`config.mk`:
```
export PLATFORM = ihp-sg13g2
export DESIGN_NAME = display_writer
export DESIGN_NICKNAME = d
export VERILOG_FILES = /design/src/rtl/display_writer.sv
export SDC_FILE = /design/constraint.sdc
export NUM_CORES = 1
export LEC_CHECK = 0
export BUFFER_PORTS_ARGS = -buffer_cell sg13g2_buf_1
export CORE_MARGIN = 17
export CORE_UTILIZATION = 46
export CTS_CLUSTER_DIAMETER = 40
export DETAILED_ROUTE_END_ITERATION = 8
export MAX_ROUTING_LAYER = Metal4
export PLACE_DENSITY = 0.71
export SYNTH_ARGS = -nofsm -noshare
export SYNTH_HDL_FRONTEND = slang
export SYNTH_SLANG_ARGS = --single-unit
```
`constraint.sdc`:
```
create_clock -name clock -period 1.73 [get_ports clock]
set_clock_uncertainty 0.15 [all_clocks]
set_input_delay 0.4325 -clock clock [delete_from_list [all_inputs] [get_ports clock]]
set_output_delay 0.4325 -clock clock [all_outputs]
set_load 0.02 [all_outputs]
```
`src/rtl/display_writer.sv`:
```
// -----------------------------------------------------------------------------
// display_writer
//
// Purpose:
//   On each refresh request, starts one dual2ascii conversion and waits for its
//   result. It then writes the six result digits to a character LCD as a fixed
//   sequence of 8 writes:
//     line-1 address, tens, ones, line-2 address, thousands, hundreds, tens, ones.
//   A conversion that does not answer within TIMEOUT cycles is abandoned
//   without touching the LCD, and timeout_err pulses for one cycle. Refresh
//   requests that arrive while a refresh is in progress are folded into a
//   single pending request, which is served as soon as the block is idle again.
//
// Parameters:
//   CMD_LINE1    LCD set-address command for the first digit of the upper line
//   CMD_LINE2    LCD set-address command for the first digit of the lower line
//   TIMEOUT      cycles to wait for valid_in before abandoning the refresh
//
// Ports:
//   clock        system clock; all state changes on its rising edge
//   reset        asynchronous, active-low reset
//   refresh_tick one-cycle refresh request
//   valid_in     conversion-done pulse from dual2ascii
//   upper10/01   ASCII upper-line digits, tens then ones
//   lower1000..0001  ASCII lower-line digits, most significant first
//   lcd_ready    LCD controller can accept a write this cycle
//   conv_start   one-cycle start pulse to dual2ascii
//   lcd_data     command or character byte (0 when no write is made)
//   lcd_rs       0 = command, 1 = character (0 when no write is made)
//   lcd_we       write strobe; one write per cycle it is high
//   busy         high whenever the FSM is not idle
//   timeout_err  one-cycle pulse when a conversion times out
// -----------------------------------------------------------------------------
module display_writer #(
    parameter logic [7:0] CMD_LINE1 = 8'h80,
    parameter logic [7:0] CMD_LINE2 = 8'hC0,
    parameter int         TIMEOUT   = 64
) (
    input  logic       clock,
    input  logic       reset,
    input  logic       refresh_tick,
    input  logic       valid_in,
    input  logic [7:0] upper10,
    input  logic [7:0] upper01,
    input  logic [7:0] lower1000,
    input  logic [7:0] lower0100,
    input  logic [7:0] lower0010,
    input  logic [7:0] lower0001,
    input  logic       lcd_ready,
    output logic       conv_start,
    output logic [7:0] lcd_data,
    output logic       lcd_rs,
    output logic       lcd_we,
    output logic       busy,
    output logic       timeout_err
);

    typedef enum logic [3:0] {
        IDLE,
        REQ,
        WAIT_CONV,
        WR_CMD1,
        WR_U10,
        WR_U01,
        WR_CMD2,
        WR_L1000,
        WR_L0100,
        WR_L0010,
        WR_L0001
    } state_t;

    // The wait counter is 8 bits and saturates, so a TIMEOUT beyond 256
    // cannot be represented; it is clamped to the longest count available.
    localparam logic [7:0] TO_LAST = (TIMEOUT >= 256) ? 8'hFF : 8'(TIMEOUT - 1);

    state_t     r_state;
    state_t     w_next;
    logic [7:0] r_cnt;
    logic       r_pending;

    logic [7:0] r_u10;
    logic [7:0] r_u01;
    logic [7:0] r_l1000;
    logic [7:0] r_l0100;
    logic [7:0] r_l0010;
    logic [7:0] r_l0001;

    logic       w_wr_active;
    logic [7:0] w_wr_data;
    logic       w_wr_rs;
    logic       w_to_hit;
    logic       w_start_req;

    // r_cnt holds the number of WAIT_CONV cycles already spent, so the
    // TIMEOUT-th waiting cycle is the one that sees r_cnt == TIMEOUT-1.
    assign w_to_hit    = (r_cnt >= TO_LAST);
    assign w_start_req = (r_state == IDLE) && (refresh_tick || r_pending);
    assign busy        = (r_state != IDLE);

    // State register
    always_ff @(posedge clock or negedge reset) begin
        if (!reset) begin
            r_state <= IDLE;
        end else begin
            r_state <= w_next;
        end
    end

    // Next-state logic and per-state outputs
    always_comb begin
        w_next      = r_state;
        conv_start  = 1'b0;
        timeout_err = 1'b0;
        w_wr_active = 1'b0;
        w_wr_data   = 8'h00;
        w_wr_rs     = 1'b0;

        case (r_state)
            IDLE: begin
                if (w_start_req) w_next = REQ;
            end
            REQ: begin
                conv_start = 1'b1;
                w_next     = WAIT_CONV;
            end
            WAIT_CONV: begin
                // A result arriving on the last allowed cycle still counts.
                if (valid_in) begin
                    w_next = WR_CMD1;
                end else if (w_to_hit) begin
                    timeout_err = 1'b1;
                    w_next      = IDLE;
                end
            end
            WR_CMD1: begin
                w_wr_active = 1'b1;
                w_wr_data   = CMD_LINE1;
                if (lcd_ready) w_next = WR_U10;
            end
            WR_U10: begin
                w_wr_active = 1'b1;
                w_wr_data   = r_u10;
                w_wr_rs     = 1'b1;
                if (lcd_ready) w_next = WR_U01;
            end
            WR_U01: begin
                w_wr_active = 1'b1;
                w_wr_data   = r_u01;
                w_wr_rs     = 1'b1;
                if (lcd_ready) w_next = WR_CMD2;
            end
            WR_CMD2: begin
                w_wr_active = 1'b1;
                w_wr_data   = CMD_LINE2;
                if (lcd_ready) w_next = WR_L1000;
            end
            WR_L1000: begin
                w_wr_active = 1'b1;
                w_wr_data   = r_l1000;
                w_wr_rs     = 1'b1;
                if (lcd_ready) w_next = WR_L0100;
            end
            WR_L0100: begin
                w_wr_active = 1'b1;
                w_wr_data   = r_l0100;
                w_wr_rs     = 1'b1;
                if (lcd_ready) w_next = WR_L0010;
            end
            WR_L0010: begin
                w_wr_active = 1'b1;
                w_wr_data   = r_l0010;
                w_wr_rs     = 1'b1;
                if (lcd_ready) w_next = WR_L0001;
            end
            WR_L0001: begin
                w_wr_active = 1'b1;
                w_wr_data   = r_l0001;
                w_wr_rs     = 1'b1;
                if (lcd_ready) w_next = IDLE;
            end
            default: begin
                w_next = IDLE;
            end
        endcase
    end

    // The LCD bus is forced to zero whenever no write is being made, so a
    // stalled state never presents stale data on the pins.
    assign lcd_we   = w_wr_active & lcd_ready;
    assign lcd_data = lcd_we ? w_wr_data : 8'h00;
    assign lcd_rs   = lcd_we & w_wr_rs;

    // Conversion wait counter
    always_ff @(posedge clock or negedge reset) begin
        if (!reset) begin
            r_cnt <= 8'h00;
        end else if (r_state == REQ) begin
            r_cnt <= 8'h00;
        end else if ((r_state == WAIT_CONV) && (r_cnt != 8'hFF)) begin
            r_cnt <= r_cnt + 8'h01;
        end
    end

    // One-deep pending request. Any tick seen while not idle, including one on
    // the final write cycle, is remembered; it is consumed when REQ is entered.
    always_ff @(posedge clock or negedge reset) begin
        if (!reset) begin
            r_pending <= 1'b0;
        end else if (w_start_req) begin
            r_pending <= 1'b0;
        end else if (refresh_tick && (r_state != IDLE)) begin
            r_pending <= 1'b1;
        end
    end

    // Digit capture: only the valid_in seen in WAIT_CONV loads the registers,
    // so later input changes cannot disturb a sequence already under way.
    always_ff @(posedge clock or negedge reset) begin
        if (!reset) begin
            r_u10   <= 8'h00;
            r_u01   <= 8'h00;
            r_l1000 <= 8'h00;
            r_l0100 <= 8'h00;
            r_l0010 <= 8'h00;
            r_l0001 <= 8'h00;
        end else if ((r_state == WAIT_CONV) && valid_in) begin
            r_u10   <= upper10;
            r_u01   <= upper01;
            r_l1000 <= lower1000;
            r_l0100 <= lower0100;
            r_l0010 <= lower0010;
            r_l0001 <= lower0001;
        end
    end

endmodule
```
Yosys cells after proc, flatten, opt, wreduce, memory -nomap -nowiden
Index checks and enable logic that the tools add are counted.

word-level totals
  register bits = 61
  output and inout bits = 13
  word-level logic and storage cells = 70

operators by class
  add/subtract/negate cells = 1
  $lt $le $gt $ge = 1
  equality and inequality tests = 21
  mux-type cells = 24
  bitwise operators = 2
  reduce and logical (&&, ||, !) cells = 12

operators by type and width
  cell                   number
  $pmux W8 S8            1
  $mux W4                11
  $pmux W4 S11           1
  $mux W8                3
  $ne A2 B2 Y1 const B   9
  $eq A4 B3 Y1 const B   4
  $eq A4 B4 Y1 const B   3
  $reduce_and A10 Y1     1
  $add A8 B1 Y8 const B  1
  $eq A4 B2 Y1 const B   2
  $ge A8 B6 Y1 const B   1
  $mux W1                8
  $ne A8 B8 Y1 const B   1
  $reduce_or A8 Y1       1
  $reduce_or A6 Y1       1
  $eq A4 B1 Y1 const B   1
  $logic_and A1 B1 Y1    4
  $logic_not A4 Y1       1
  $reduce_bool A2 Y1     2
  $reduce_bool A4 Y1     1
  $ne A3 B3 Y1 const B   1
  $and A1 B1 Y1          2
  $logic_or A1 B1 Y1     1

Logic depth before layout (Yosys ltp)
Gate-level depths: netlist of run 1.

  word-level depth = 5
  gate-level depth with buffers = 7
  gate-level depth less buffers = 5

Worst setup path before layout of run 1
Ideal clock, no wire load.

  path type = register to output
  start point = reg r_state[1]
  end point = out lcd_data[7]
  arrival time = 0.925 ns
  data required time = 1.147 ns
  setup slack = 0.223 ns
  stages on the path, launching flop included = 6
  cells stage by stage = dfrbpq_1 -> buf_1 -> buf_1 -> mux2_1 -> a22oi_1 -> a21oi_1

between the ends
  word-level cells in the longest chain between the ends = 5

ends and longest elaborated chain
  item                                  RTL line  source
  from (decl)                           76        state_t r_state;
  from (signal assigned)                105       r_state <= w_next;
  $eq A4 B4 Y1 (tied with other cells)  118       case (r_state)
  $reduce_or A8 Y1 (no line)            -
  $mux W1                               118
  $and A1 B1 Y1                         189       assign lcd_we = w_wr_active & lcd_ready;
  $mux W8 (*)                           190       assign lcd_data = lcd_we ? w_wr_data : 8'h00;
  to (decl)                             51        output logic [7:0] lcd_data,

Every way passes the cells marked *; elsewhere a longest branch is shown, timed or not.

Final worst setup path of run 1
  start point = reg r_state[0]
  end point = out timeout_err

between the ends
  word-level cells in the longest chain between the ends = 2

ends and longest elaborated chain
  item          RTL line  source
  $eq A4 B2 Y1  118
  $mux W1       118
  to (decl)     55        output logic timeout_err

No other way between the ends.

==> results of run 1 <==
## registers in the layout, summed over array words and instances, names as in the netlist
signal / count
r_cnt: 8
r_l0001: 8
r_l0010: 8
r_l0100: 8
r_l1000: 8
r_u01: 8
r_u10: 8
r_state: 4
r_pending: 1
## metrics by stage
step	TNS (ns)	instance area [um^2]	std cells
2_1_floorplan	0	5660	290
3_3_place_gp	0	6350	380
3_5_place_dp	0	6350	380
4_1_cts	-1.07	7110	423
5_1_grt	-2.53	7270	430
6_report	-1.27	7270	430
## cells in the mapped netlist
master | count | area (um^2)
nor2b_2 | 1 | 12.7
nor2_1 | 9 | 65.3
nand3_1 | 19 | 172
xnor2_1 | 2 | 29.0
dfrbpq_1 | 61 | 2990
xor2_1 | 1 | 14.5
buf_4 | 1 | 14.5
a21oi_1 | 19 | 172
nand3b_1 | 4 | 50.8
and4_1 | 1 | 14.5
nor4_1 | 1 | 10.9
inv_1 | 12 | 65.3
nand2_2 | 1 | 10.9
a22oi_1 | 8 | 86.8
nand2b_1 | 10 | 90.7
a221oi_1 | 7 | 102
and2_1 | 12 | 109
buf_2 | 8 | 72.6
and3_1 | 1 | 12.7
a21o_1 | 10 | 127
nand2_1 | 11 | 79.8
mux2_1 | 56 | 1020
or4_1 | 1 | 14.5
buf_1 | 8 | 58.1
nor2b_1 | 8 | 72.6
nor3_1 | 3 | 27.2
buf_8 | 2 | 47.2
nand4_1 | 5 | 54.4
o21ai_1 | 6 | 54.4
or2_1 | 2 | 18.1
## how the worst max path moves through the flow
| stage | start | slack (ns) | endpoint |
|---|---|---|---|
| after CTS | r_state[1]$_DFFE_PN0P_ | -0.14 | lcd_data[0] |
| after floorplan | r_state[1]$_DFFE_PN0P_ | 0.22 | lcd_data[7] |
| after detailed placement | r_state[1]$_DFFE_PN0P_ | 0.11 | lcd_data[0] |
| final | r_state[0]$_DFFE_PN0P_ | -0.15 | timeout_err |
| after global routing | r_state[0]$_DFFE_PN0P_ | -0.25 | lcd_data[7] |
| after global placement | r_state[0]$_DFFE_PN0P_ | 0.13 | lcd_data[4] |
## critical path: cells and delay by family, from the launching register on
kind	cells	cell delay, ns
buf+inv	4	0.34
flops	1	0.20
simple gates	3	0.42
## repair_timing
item | 4_1_cts | 5_1_grt
endpoints found under the hold margin | 0 | 0
cloned | 0 | 0
setup buffers | 24 | 13
pin swaps | 7 | 18
setup endpoints to repair | 13 | 16
gates resized for setup | 35 | 21
## layout make-up
cell class / instances / area share (%)
Clock inverter: 3 / 0.225
Sequential cell: 61 / 41.2
Multi-Input combinational cell: 198 / 34.2
Inverter: 12 / 0.923
Clock buffer: 17 / 5.39
Timing Repair Buffer: 139 / 18.1
## power breakdown
part,internal (W),switching (W)
logic,0.00126,0.000951
registers,0.00281,0.000271
clock network,0.000700,0.000392
## layout by cell type (no fill, tap or decap)
master    Yosys  layout
buf_1         8      99
a21oi_1      19      15
buf_8         2      31
nand2_2       1       3
nor2b_2       1       4
a21oi_2       0       4
buf_2         8      22
a22oi_1       8       8
mux2_1       56      56
a221oi_1      7       7
xnor2_1       2       2
and2_2        0       1
xor2_1        1       1
and4_1        1       1
nand2b_2      0       1
nor4_2        0       1
nand2b_1     10       9
dfrbpq_2      0       4
and3_1        1       1
or2_1         2       2
inv_2         0       1
nand2_1      11       9
and2_1       12      11
nor3_2        0       1
or4_1         1       1
o21ai_1       6       6
nand4_1       5       5
nor2_1        9       9
nand3_1      19      19
nor3_1        3       2
a21o_1       10      10
inv_1        12      14
nand3b_1      4       4
nor2b_1       8       5
buf_4         1       4
dfrbpq_1     61      57
## cell families after synthesis
logic type             Yosys count
buffers and inverters           31
flip-flops                      61
XOR/XNOR                         3
AND/OR/NAND/NOR                 89
multiplexers                    56
AO/OA/AOI/OAI                   50
## layer usage
layer,part of all wire [%],vias up,global-route usage [%]
Metal5,0,-,-
Metal3,43,69,11.5
Metal2,53,1176,19.7
Metal4,4.1,0,0.109
Metal1,-,1355,-
==> impl_metrics.tcl, run 1 <==
set metrics [dict create \
    htreeDepth 4 \
    layout-drive-gt1-share_pct 17.9 \
    clock_latency_ns 0.33 \
    coreArea_um2 11700 \
    first_pass_iters 4 \
    grt_pass1_wl_um 17600 \
    min_path_type "in -> reg" \
    synth-compound-area-share_pct 9.57 \
    syn_nets 343 \
    period_share_pct 109 \
    fin_nets 482 \
    utilization_pct 62.2 \
    finalWorstPathRequiredPeriod_ns 1.88 \
    synth-seq-cells 61 \
    synth_comb_area_leader "multiplexers" \
    ios 66 \
    ant_nets 0 \
    area_growth_syn_to_layout_pct 28.3 \
    slowest_delay_ns 0.20 \
    hold_viol 0 \
    grt_usage_pct 10.5 \
    place_ws_ns 0.109 \
    worst_r2r_path_depth 13 \
    p_total_w 0.00638 \
    yosys_warnings 1 \
    n_fill_cell 581 \
    synth_cell_types 30 \
    crit_top_cell "buf_8" \
    hold_slack_ns 0.136 \
    clkSinkCount 61 \
    clock_path_buffers 2 \
    clk_pin_slew_worst_paths_ns 0.03 \
    rrSetupSlack_ns 0.05 \
    syn_area_um2 5660 \
    layout_setup_ws_ns -0.153 \
    status "finished, violations left" \
    worst_setup_path_end_kind "output pin" \
    synth_xor_area_share_pct 0.769 \
    drc 0 \
    die_h_um 145 \
    worstMarginPinSlew_ns 0.232 \
    hold_start "lower1000[6]" \
    gp_congestion 0.640 \
    setup_viol 11 \
    grt_pass1_vias 2707 \
    fmax_mhz 531 \
    wl_metal3_um 4880 \
    hold_end "r_l1000[6]$_DFFE_PN0P_" \
    root_buffer "buf_4" \
    multiInputGateArea_um2 2480 \
    crit_arrival_ns 1.30 \
    yosys.area_share.simple_pct 14.4 \
    initial_core_util_pct 48.5 \
    postCtsHoldBufs 0 \
    slew_viol_final 0 \
    ys_seq_area_share_pct 52.8 \
    dp_hpwl_um 8370 \
    reg2reg_to "r_state[0]$_DFFE_PN0P_" \
    powerDensity_nw_per_um2 878 \
    p_leak_nw 329 \
    metal4RoutedLength_um 465 \
    tapCellCount 0 \
    peakVddDrop_uv 7060 \
    hold_path_depth 2 \
    synth.area.mux_share_pct 17.9 \
    drv_cap 0 \
    cts_buffers 17 \
    slowest_stage "dfrbpq_2" \
    row_count 28 \
    cp-start-kind "register" \
    drv_fanout 1 \
    antenna_found_initial 0 \
    routedWlPerCell_um 26.6 \
    num_antenna_cells 0 \
    slew_headroom_pct 90.7 \
    wl_um 11500 \
    portBuffers 65 \
    fp.dieW_um 145 \
    grt.overflow.total 0 \
    vias 2600 \
    cp_data_required_time_ns 1.15 \
    syn_area_per_cell_um2 19.5 \
    viasPerCell 6.05 \
    path_max_fanout 5 \
    wl_metal2_um 6110 \
    critPathKind "reg -> out" \
    cts_tree "done" \
    violations "max-fanout violations, negative setup slack" \
    reg2reg_from "r_state[3]$_DFFE_PN0P_" \
    synthCells 290 \
    grt_setup_unrepaired "true" \
    drt_iter0_drc 231 \
    die_area_um2 21000 \
    grt_start_max_net_pins 17 \
    worstPathCellList "buf_8 -> buf_1 -> buf_8 -> nand2b_2 -> nor4_2 -> nor2b_2 -> buf_8" \
    regArea_um2 3000 \
]
Power figures use the tool's default switching activity.
==> run 2, diff against run 1 <==
--- a/config.mk
+++ b/config.mk
@@ -6,6 +6,7 @@
 export NUM_CORES = 1
 export LEC_CHECK = 0
 export BUFFER_PORTS_ARGS = -buffer_cell sg13g2_buf_1
+export CORE_ASPECT_RATIO = 0.8
 export CORE_MARGIN = 17
 export CORE_UTILIZATION = 46
 export CTS_CLUSTER_DIAMETER = 40
==> run 2 against run 1 <==
  * Largest power group unchanged
  * Via count down 1.8%
  * The run still ends with max-fanout violations, negative setup slack unresolved
  * Non-clock buffer count up 1
  * First-iteration DRC count down 51%
  * Sequential power about the same
  * Worst setup slack better by 0.019 ns
  * Register-to-register slack about the same
  * Utilization up 2.5 points
  * Clock-buffer cell count unchanged
  * Critical path depth down 2
==> impl_metrics.tcl, run 2 (synthesis results as in run 1) <==
set metrics [dict create \
    status "finished, violations left" \
    violations "max-fanout violations, negative setup slack" \
    grt.overflow.total 0 \
    ant_nets 0 \
    vias 2554 \
    viasPerCell 5.93 \
    finalWorstPathRequiredPeriod_ns 1.86 \
    grt_setup_unrepaired "true" \
    gp_congestion 0.666 \
    path_max_fanout 7 \
    place_ws_ns 0.111 \
    grt_pass1_wl_um 17200 \
    row_count 25 \
    fmax_mhz 537 \
    first_pass_iters 4 \
    n_fill_cell 549 \
    initial_core_util_pct 48.6 \
    slew_viol_final 0 \
    layout-drive-gt1-share_pct 22.3 \
    clock_latency_ns 0.33 \
    p_leak_nw 322 \
    portBuffers 65 \
    routedWlPerCell_um 25.9 \
    drt_iter0_drc 113 \
    peakVddDrop_uv 9410 \
    antenna_found_initial 0 \
    hold_viol 0 \
    drc 0 \
    hold_slack_ns 0.139 \
    crit_arrival_ns 1.28 \
    period_share_pct 108 \
    powerDensity_nw_per_um2 867 \
    cts_buffers 17 \
    grt_pass1_vias 2774 \
    tapCellCount 0 \
    wl_um 11200 \
    multiInputGateArea_um2 2530 \
    clkSinkCount 61 \
    fin_nets 483 \
    p_total_w 0.00654 \
    clock_path_buffers 2 \
    cp_data_required_time_ns 1.15 \
    drv_cap 0 \
    mostFrequentLayoutCells "92 x buf_1, 57 x dfrbpq_1, 56 x mux2_1" \
    worstMarginPinSlew_ns 0.325 \
    layout_setup_ws_ns -0.134 \
    area_growth_syn_to_layout_pct 33.1 \
    grt_start_max_net_pins 17 \
    coreArea_um2 11700 \
    grt_usage_pct 10.2 \
    htreeDepth 4 \
    cp-start-kind "register" \
    dp_hpwl_um 8470 \
    setup_tns_ns -1.17 \
    root_buffer "buf_4" \
    slew_headroom_pct 87.0 \
    drv_fanout 1 \
    cts_tree "done" \
    num_antenna_cells 0 \
    worst_setup_path_end_kind "output pin" \
    regArea_um2 3000 \
    fp.dieW_um 158 \
    layout_commonest_cell "buf_1" \
    postCtsHoldBufs 0 \
    die_h_um 133 \
    ios 66 \
    clk_pin_slew_worst_paths_ns 0.03 \
    die_area_um2 21100 \
    min_path_type "in -> reg" \
    setup_viol 11 \
    critPathKind "reg -> out" \
]
## run 2: power breakdown
part | switching, W | internal (W)
Combinational | 0.000980 | 0.00139
Sequential | 0.000274 | 0.00281
Clock | 0.000382 | 0.000700
## run 2: worst paths after layout
kind,startpoint,endpoint,slack [ns],cells past startpoint
setup / recovery,r_state[0]$_DFFE_PN0P_,timeout_err,-0.13,5
hold reg to reg,r_u01[1]$_DFFE_PN0P_,r_u01[1]$_DFFE_PN0P_,0.17,1
setup reg to reg,r_state[0]$_DFFE_PN0P_,r_state[0]$_DFFE_PN0P_,0.06,12
max in group asynchronous,reset,r_l1000[5]$_DFFE_PN0P_,0.83,3
min in group asynchronous,reset,r_u10[4]$_DFFE_PN0P_,0.36,1
hold / removal,lower1000[0],r_l1000[0]$_DFFE_PN0P_,0.14,2
## run 2: cell type report
cell class	count	share of cell area [%]
timing repair buffer	140	20.4
inverter	12	0.987
clock buffer	17	5.20
clock inverter	3	0.217
multi-input combinational	198	33.5
sequential	61	39.7
## run 2: per-stage QoR
stage	utilization (%)	instances	cell area [um^2]
after detailed placement	54.9	384	6400
after global placement	54.9	384	6400
final	64.7	431	7540
after global routing	64.7	431	7540
after CTS	61.4	425	7160
after floorplan	-	290	5660
## run 2: critical path: stages, from the launching register on
cell,delay [ns]
dfrbpq_2,0.22
buf_2,0.13
nand2b_1,0.12
nor4_2,0.20
nor2b_2,0.18
buf_8,0.10
## run 2: metal layers
metal / wire [um] / part of all wire, % / vias to the layer above / GRT usage [%]
Metal2: 5840 / 52 / 1138 / 17.6
Metal4: 310 / 2.8 / 0 / 0.171
Metal1: - / - / 1365 / -
Metal5: 0 / 0 / - / -
Metal3: 5030 / 45 / 51 / 12.3
## run 2: timing repair
action	CTS	global route
endpoints found under the setup margin	13	16
resized for setup	49	41
setup buffers	21	13
hold endpoints to repair	0	0
pin swaps	12	21
==> run 3, diff against run 2 <==
--- a/config.mk
+++ b/config.mk
@@ -9,6 +9,7 @@
 export CORE_ASPECT_RATIO = 0.8
 export CORE_MARGIN = 17
 export CORE_UTILIZATION = 46
+export CTS_BUF_LIST = sg13g2_buf_4
 export CTS_CLUSTER_DIAMETER = 40
 export DETAILED_ROUTE_END_ITERATION = 8
 export MAX_ROUTING_LAYER = Metal4
==> run 3 against run 2 <==
  * Critical endpoint is now lcd_data[6]
  * The flow still finishes with violations (max-fanout violations, negative setup slack)
  * Non-clock buffer count increased by 1
  * Clock power decreased by 37%
  * Global-route usage increased by 0.20 points
  * Sequential share of layout area increased by 0.81 points
  * Largest cell class unchanged
  * Die area unchanged
  * Maximum frequency increased by 1.9%
==> impl_metrics.tcl, run 3 (synthesis results as in run 1) <==
set metrics [dict create \
    status "finished, violations left" \
    violations "max-fanout violations, negative setup slack" \
    tapCellCount 0 \
    worst_setup_path_end_kind "output pin" \
    initial_core_util_pct 48.6 \
    slew_viol_final 0 \
    row_count 25 \
    utilization_pct 63.4 \
    coreArea_um2 11700 \
    portBuffers 65 \
    powerDensity_nw_per_um2 834 \
    reg2reg_to "r_state[0]$_DFFE_PN0P_" \
    drv_cap 0 \
    grt_pass1_wl_um 17400 \
    fin_nets 484 \
    routedWlPerCell_um 26.9 \
    htreeDepth 4 \
    place_ws_ns 0.111 \
    fp.dieW_um 158 \
    critPathKind "reg -> out" \
    grt_usage_pct 10.4 \
    grt_pass1_vias 2761 \
    clk_pin_slew_worst_paths_ns 0.04 \
    drv_fanout 1 \
    num_antenna_cells 0 \
    dp_hpwl_um 8470 \
    wl_um 11600 \
    mostFrequentLayoutCells "91 x buf_1, 57 x dfrbpq_1, 56 x mux2_1" \
    cp-endpoint "lcd_data[6]" \
    layout-drive-gt1-share_pct 22.7 \
    p_leak_nw 326 \
    layout_setup_ws_ns -0.0984 \
    reg2reg_from "r_state[0]$_DFFE_PN0P_" \
    grt_start_max_net_pins 17 \
    peakVddDrop_uv 10700 \
    postCtsHoldBufs 0 \
    cts_tree "done" \
    die_h_um 133 \
    grt.overflow.total 0 \
    min_path_type "reg -> reg" \
    cp_data_required_time_ns 1.15 \
    drt_iter0_drc 121 \
    clock_path_buffers 2 \
    hold_start "r_l1000[1]$_DFFE_PN0P_" \
    period_share_pct 106 \
    crit_arrival_ns 1.25 \
    antenna_found_initial 0 \
    setup_viol 9 \
    area_growth_syn_to_layout_pct 30.5 \
    gp_congestion 0.666 \
    slew_headroom_pct 86.9 \
    drc 0 \
    grt_setup_unrepaired "true" \
    clock_latency_ns 0.28 \
    fmax_mhz 547 \
    vias 2600 \
    worstMarginPinSlew_ns 0.328 \
    rrSetupSlack_ns 0 \
    cts_buffers 17 \
    layout_commonest_cell "buf_1" \
    path_max_fanout 8 \
    die_area_um2 21100 \
    cp-start-kind "register" \
    clkSinkCount 61 \
    ant_nets 0 \
    hold_slack_ns 0.170 \
    first_pass_iters 4 \
    hold_viol 0 \
    viasPerCell 6.02 \
    ios 66 \
    root_buffer "buf_4" \
    finalWorstPathRequiredPeriod_ns 1.83 \
    worst_r2r_path_depth 13 \
    startpoint "r_state[1]$_DFFE_PN0P_" \
]
run 3: metrics by stage:
step	cell area, um^2	setup TNS [ns]	std cells	power, W
3_3_place_gp	6400	0	384	0.00470
6_report	7390	-0.518	432	0.00617
2_1_floorplan	5660	0	290	0.00424
4_1_cts	7060	-0.248	427	0.00579
3_5_place_dp	6400	0	384	0.00473
5_1_grt	7390	-1.62	432	0.00649
run 3: layout make-up:
type / instances / area [um^2]
fillers: 560 / 4270
inverters: 12 / 74.4
flip-flops and latches: 61 / 3000
multi-input cells: 198 / 2530
clock inverters: 3 / 16.3
repair buffers: 141 / 1530
clock buffers: 17 / 247
run 3: timing repair:
action / 4_1_cts / 5_1_grt
setup buffers: 23 / 9
pin swaps: 12 / 15
endpoints found under the setup margin: 13 / 15
gates resized for setup: 52 / 37
run 3: worst min-delay path by stage:
| stage | to | cells past startpoint | slack (ns) |
|---|---|---|---|
| 6_report | r_l1000[1]$_DFFE_PN0P_ | 1 | 0.17 |
| 5_1_grt | r_u10[6]$_DFFE_PN0P_ | 2 | 0.15 |
| 4_1_cts | r_l1000[0]$_DFFE_PN0P_ | 2 | 0.17 |
| 3_5_place_dp | r_u01[1]$_DFFE_PN0P_ | 1 | 0.16 |
| 3_3_place_gp | r_pending$_DFFE_PN0P_ | 2 | 0.16 |
| 2_1_floorplan | r_cnt[6]$_DFFE_PN0P_ | 1 | 0.13 |
run 3: power breakdown:
group | switching, W | internal, W | total [W]
Clock | 0.000323 | 0.000361 | 0.000685
Combinational | 0.00101 | 0.00139 | 0.00240
Sequential | 0.000273 | 0.00281 | 0.00308
Total | 0.00161 | 0.00456 | 0.00617
run 3: metal layers:
| layer | vias to the layer above | routed length [um] | track usage, % |
|---|---|---|---|
| Metal1 | 1366 | - | - |
| Metal2 | 1167 | 6180 | 18.2 |
| Metal3 | 67 | 5140 | 12.3 |
| Metal4 | 0 | 306 | 0.171 |
| Metal5 | - | 0 | - |
run 3: critical path, cell delays in order, from the launching register on:
cell      delay (ns)
dfrbpq_2        0.22
buf_1           0.10
buf_8           0.09
nand3b_1        0.07
o21ai_1         0.06
a221oi_1        0.20
a21oi_2         0.10
buf_2           0.11
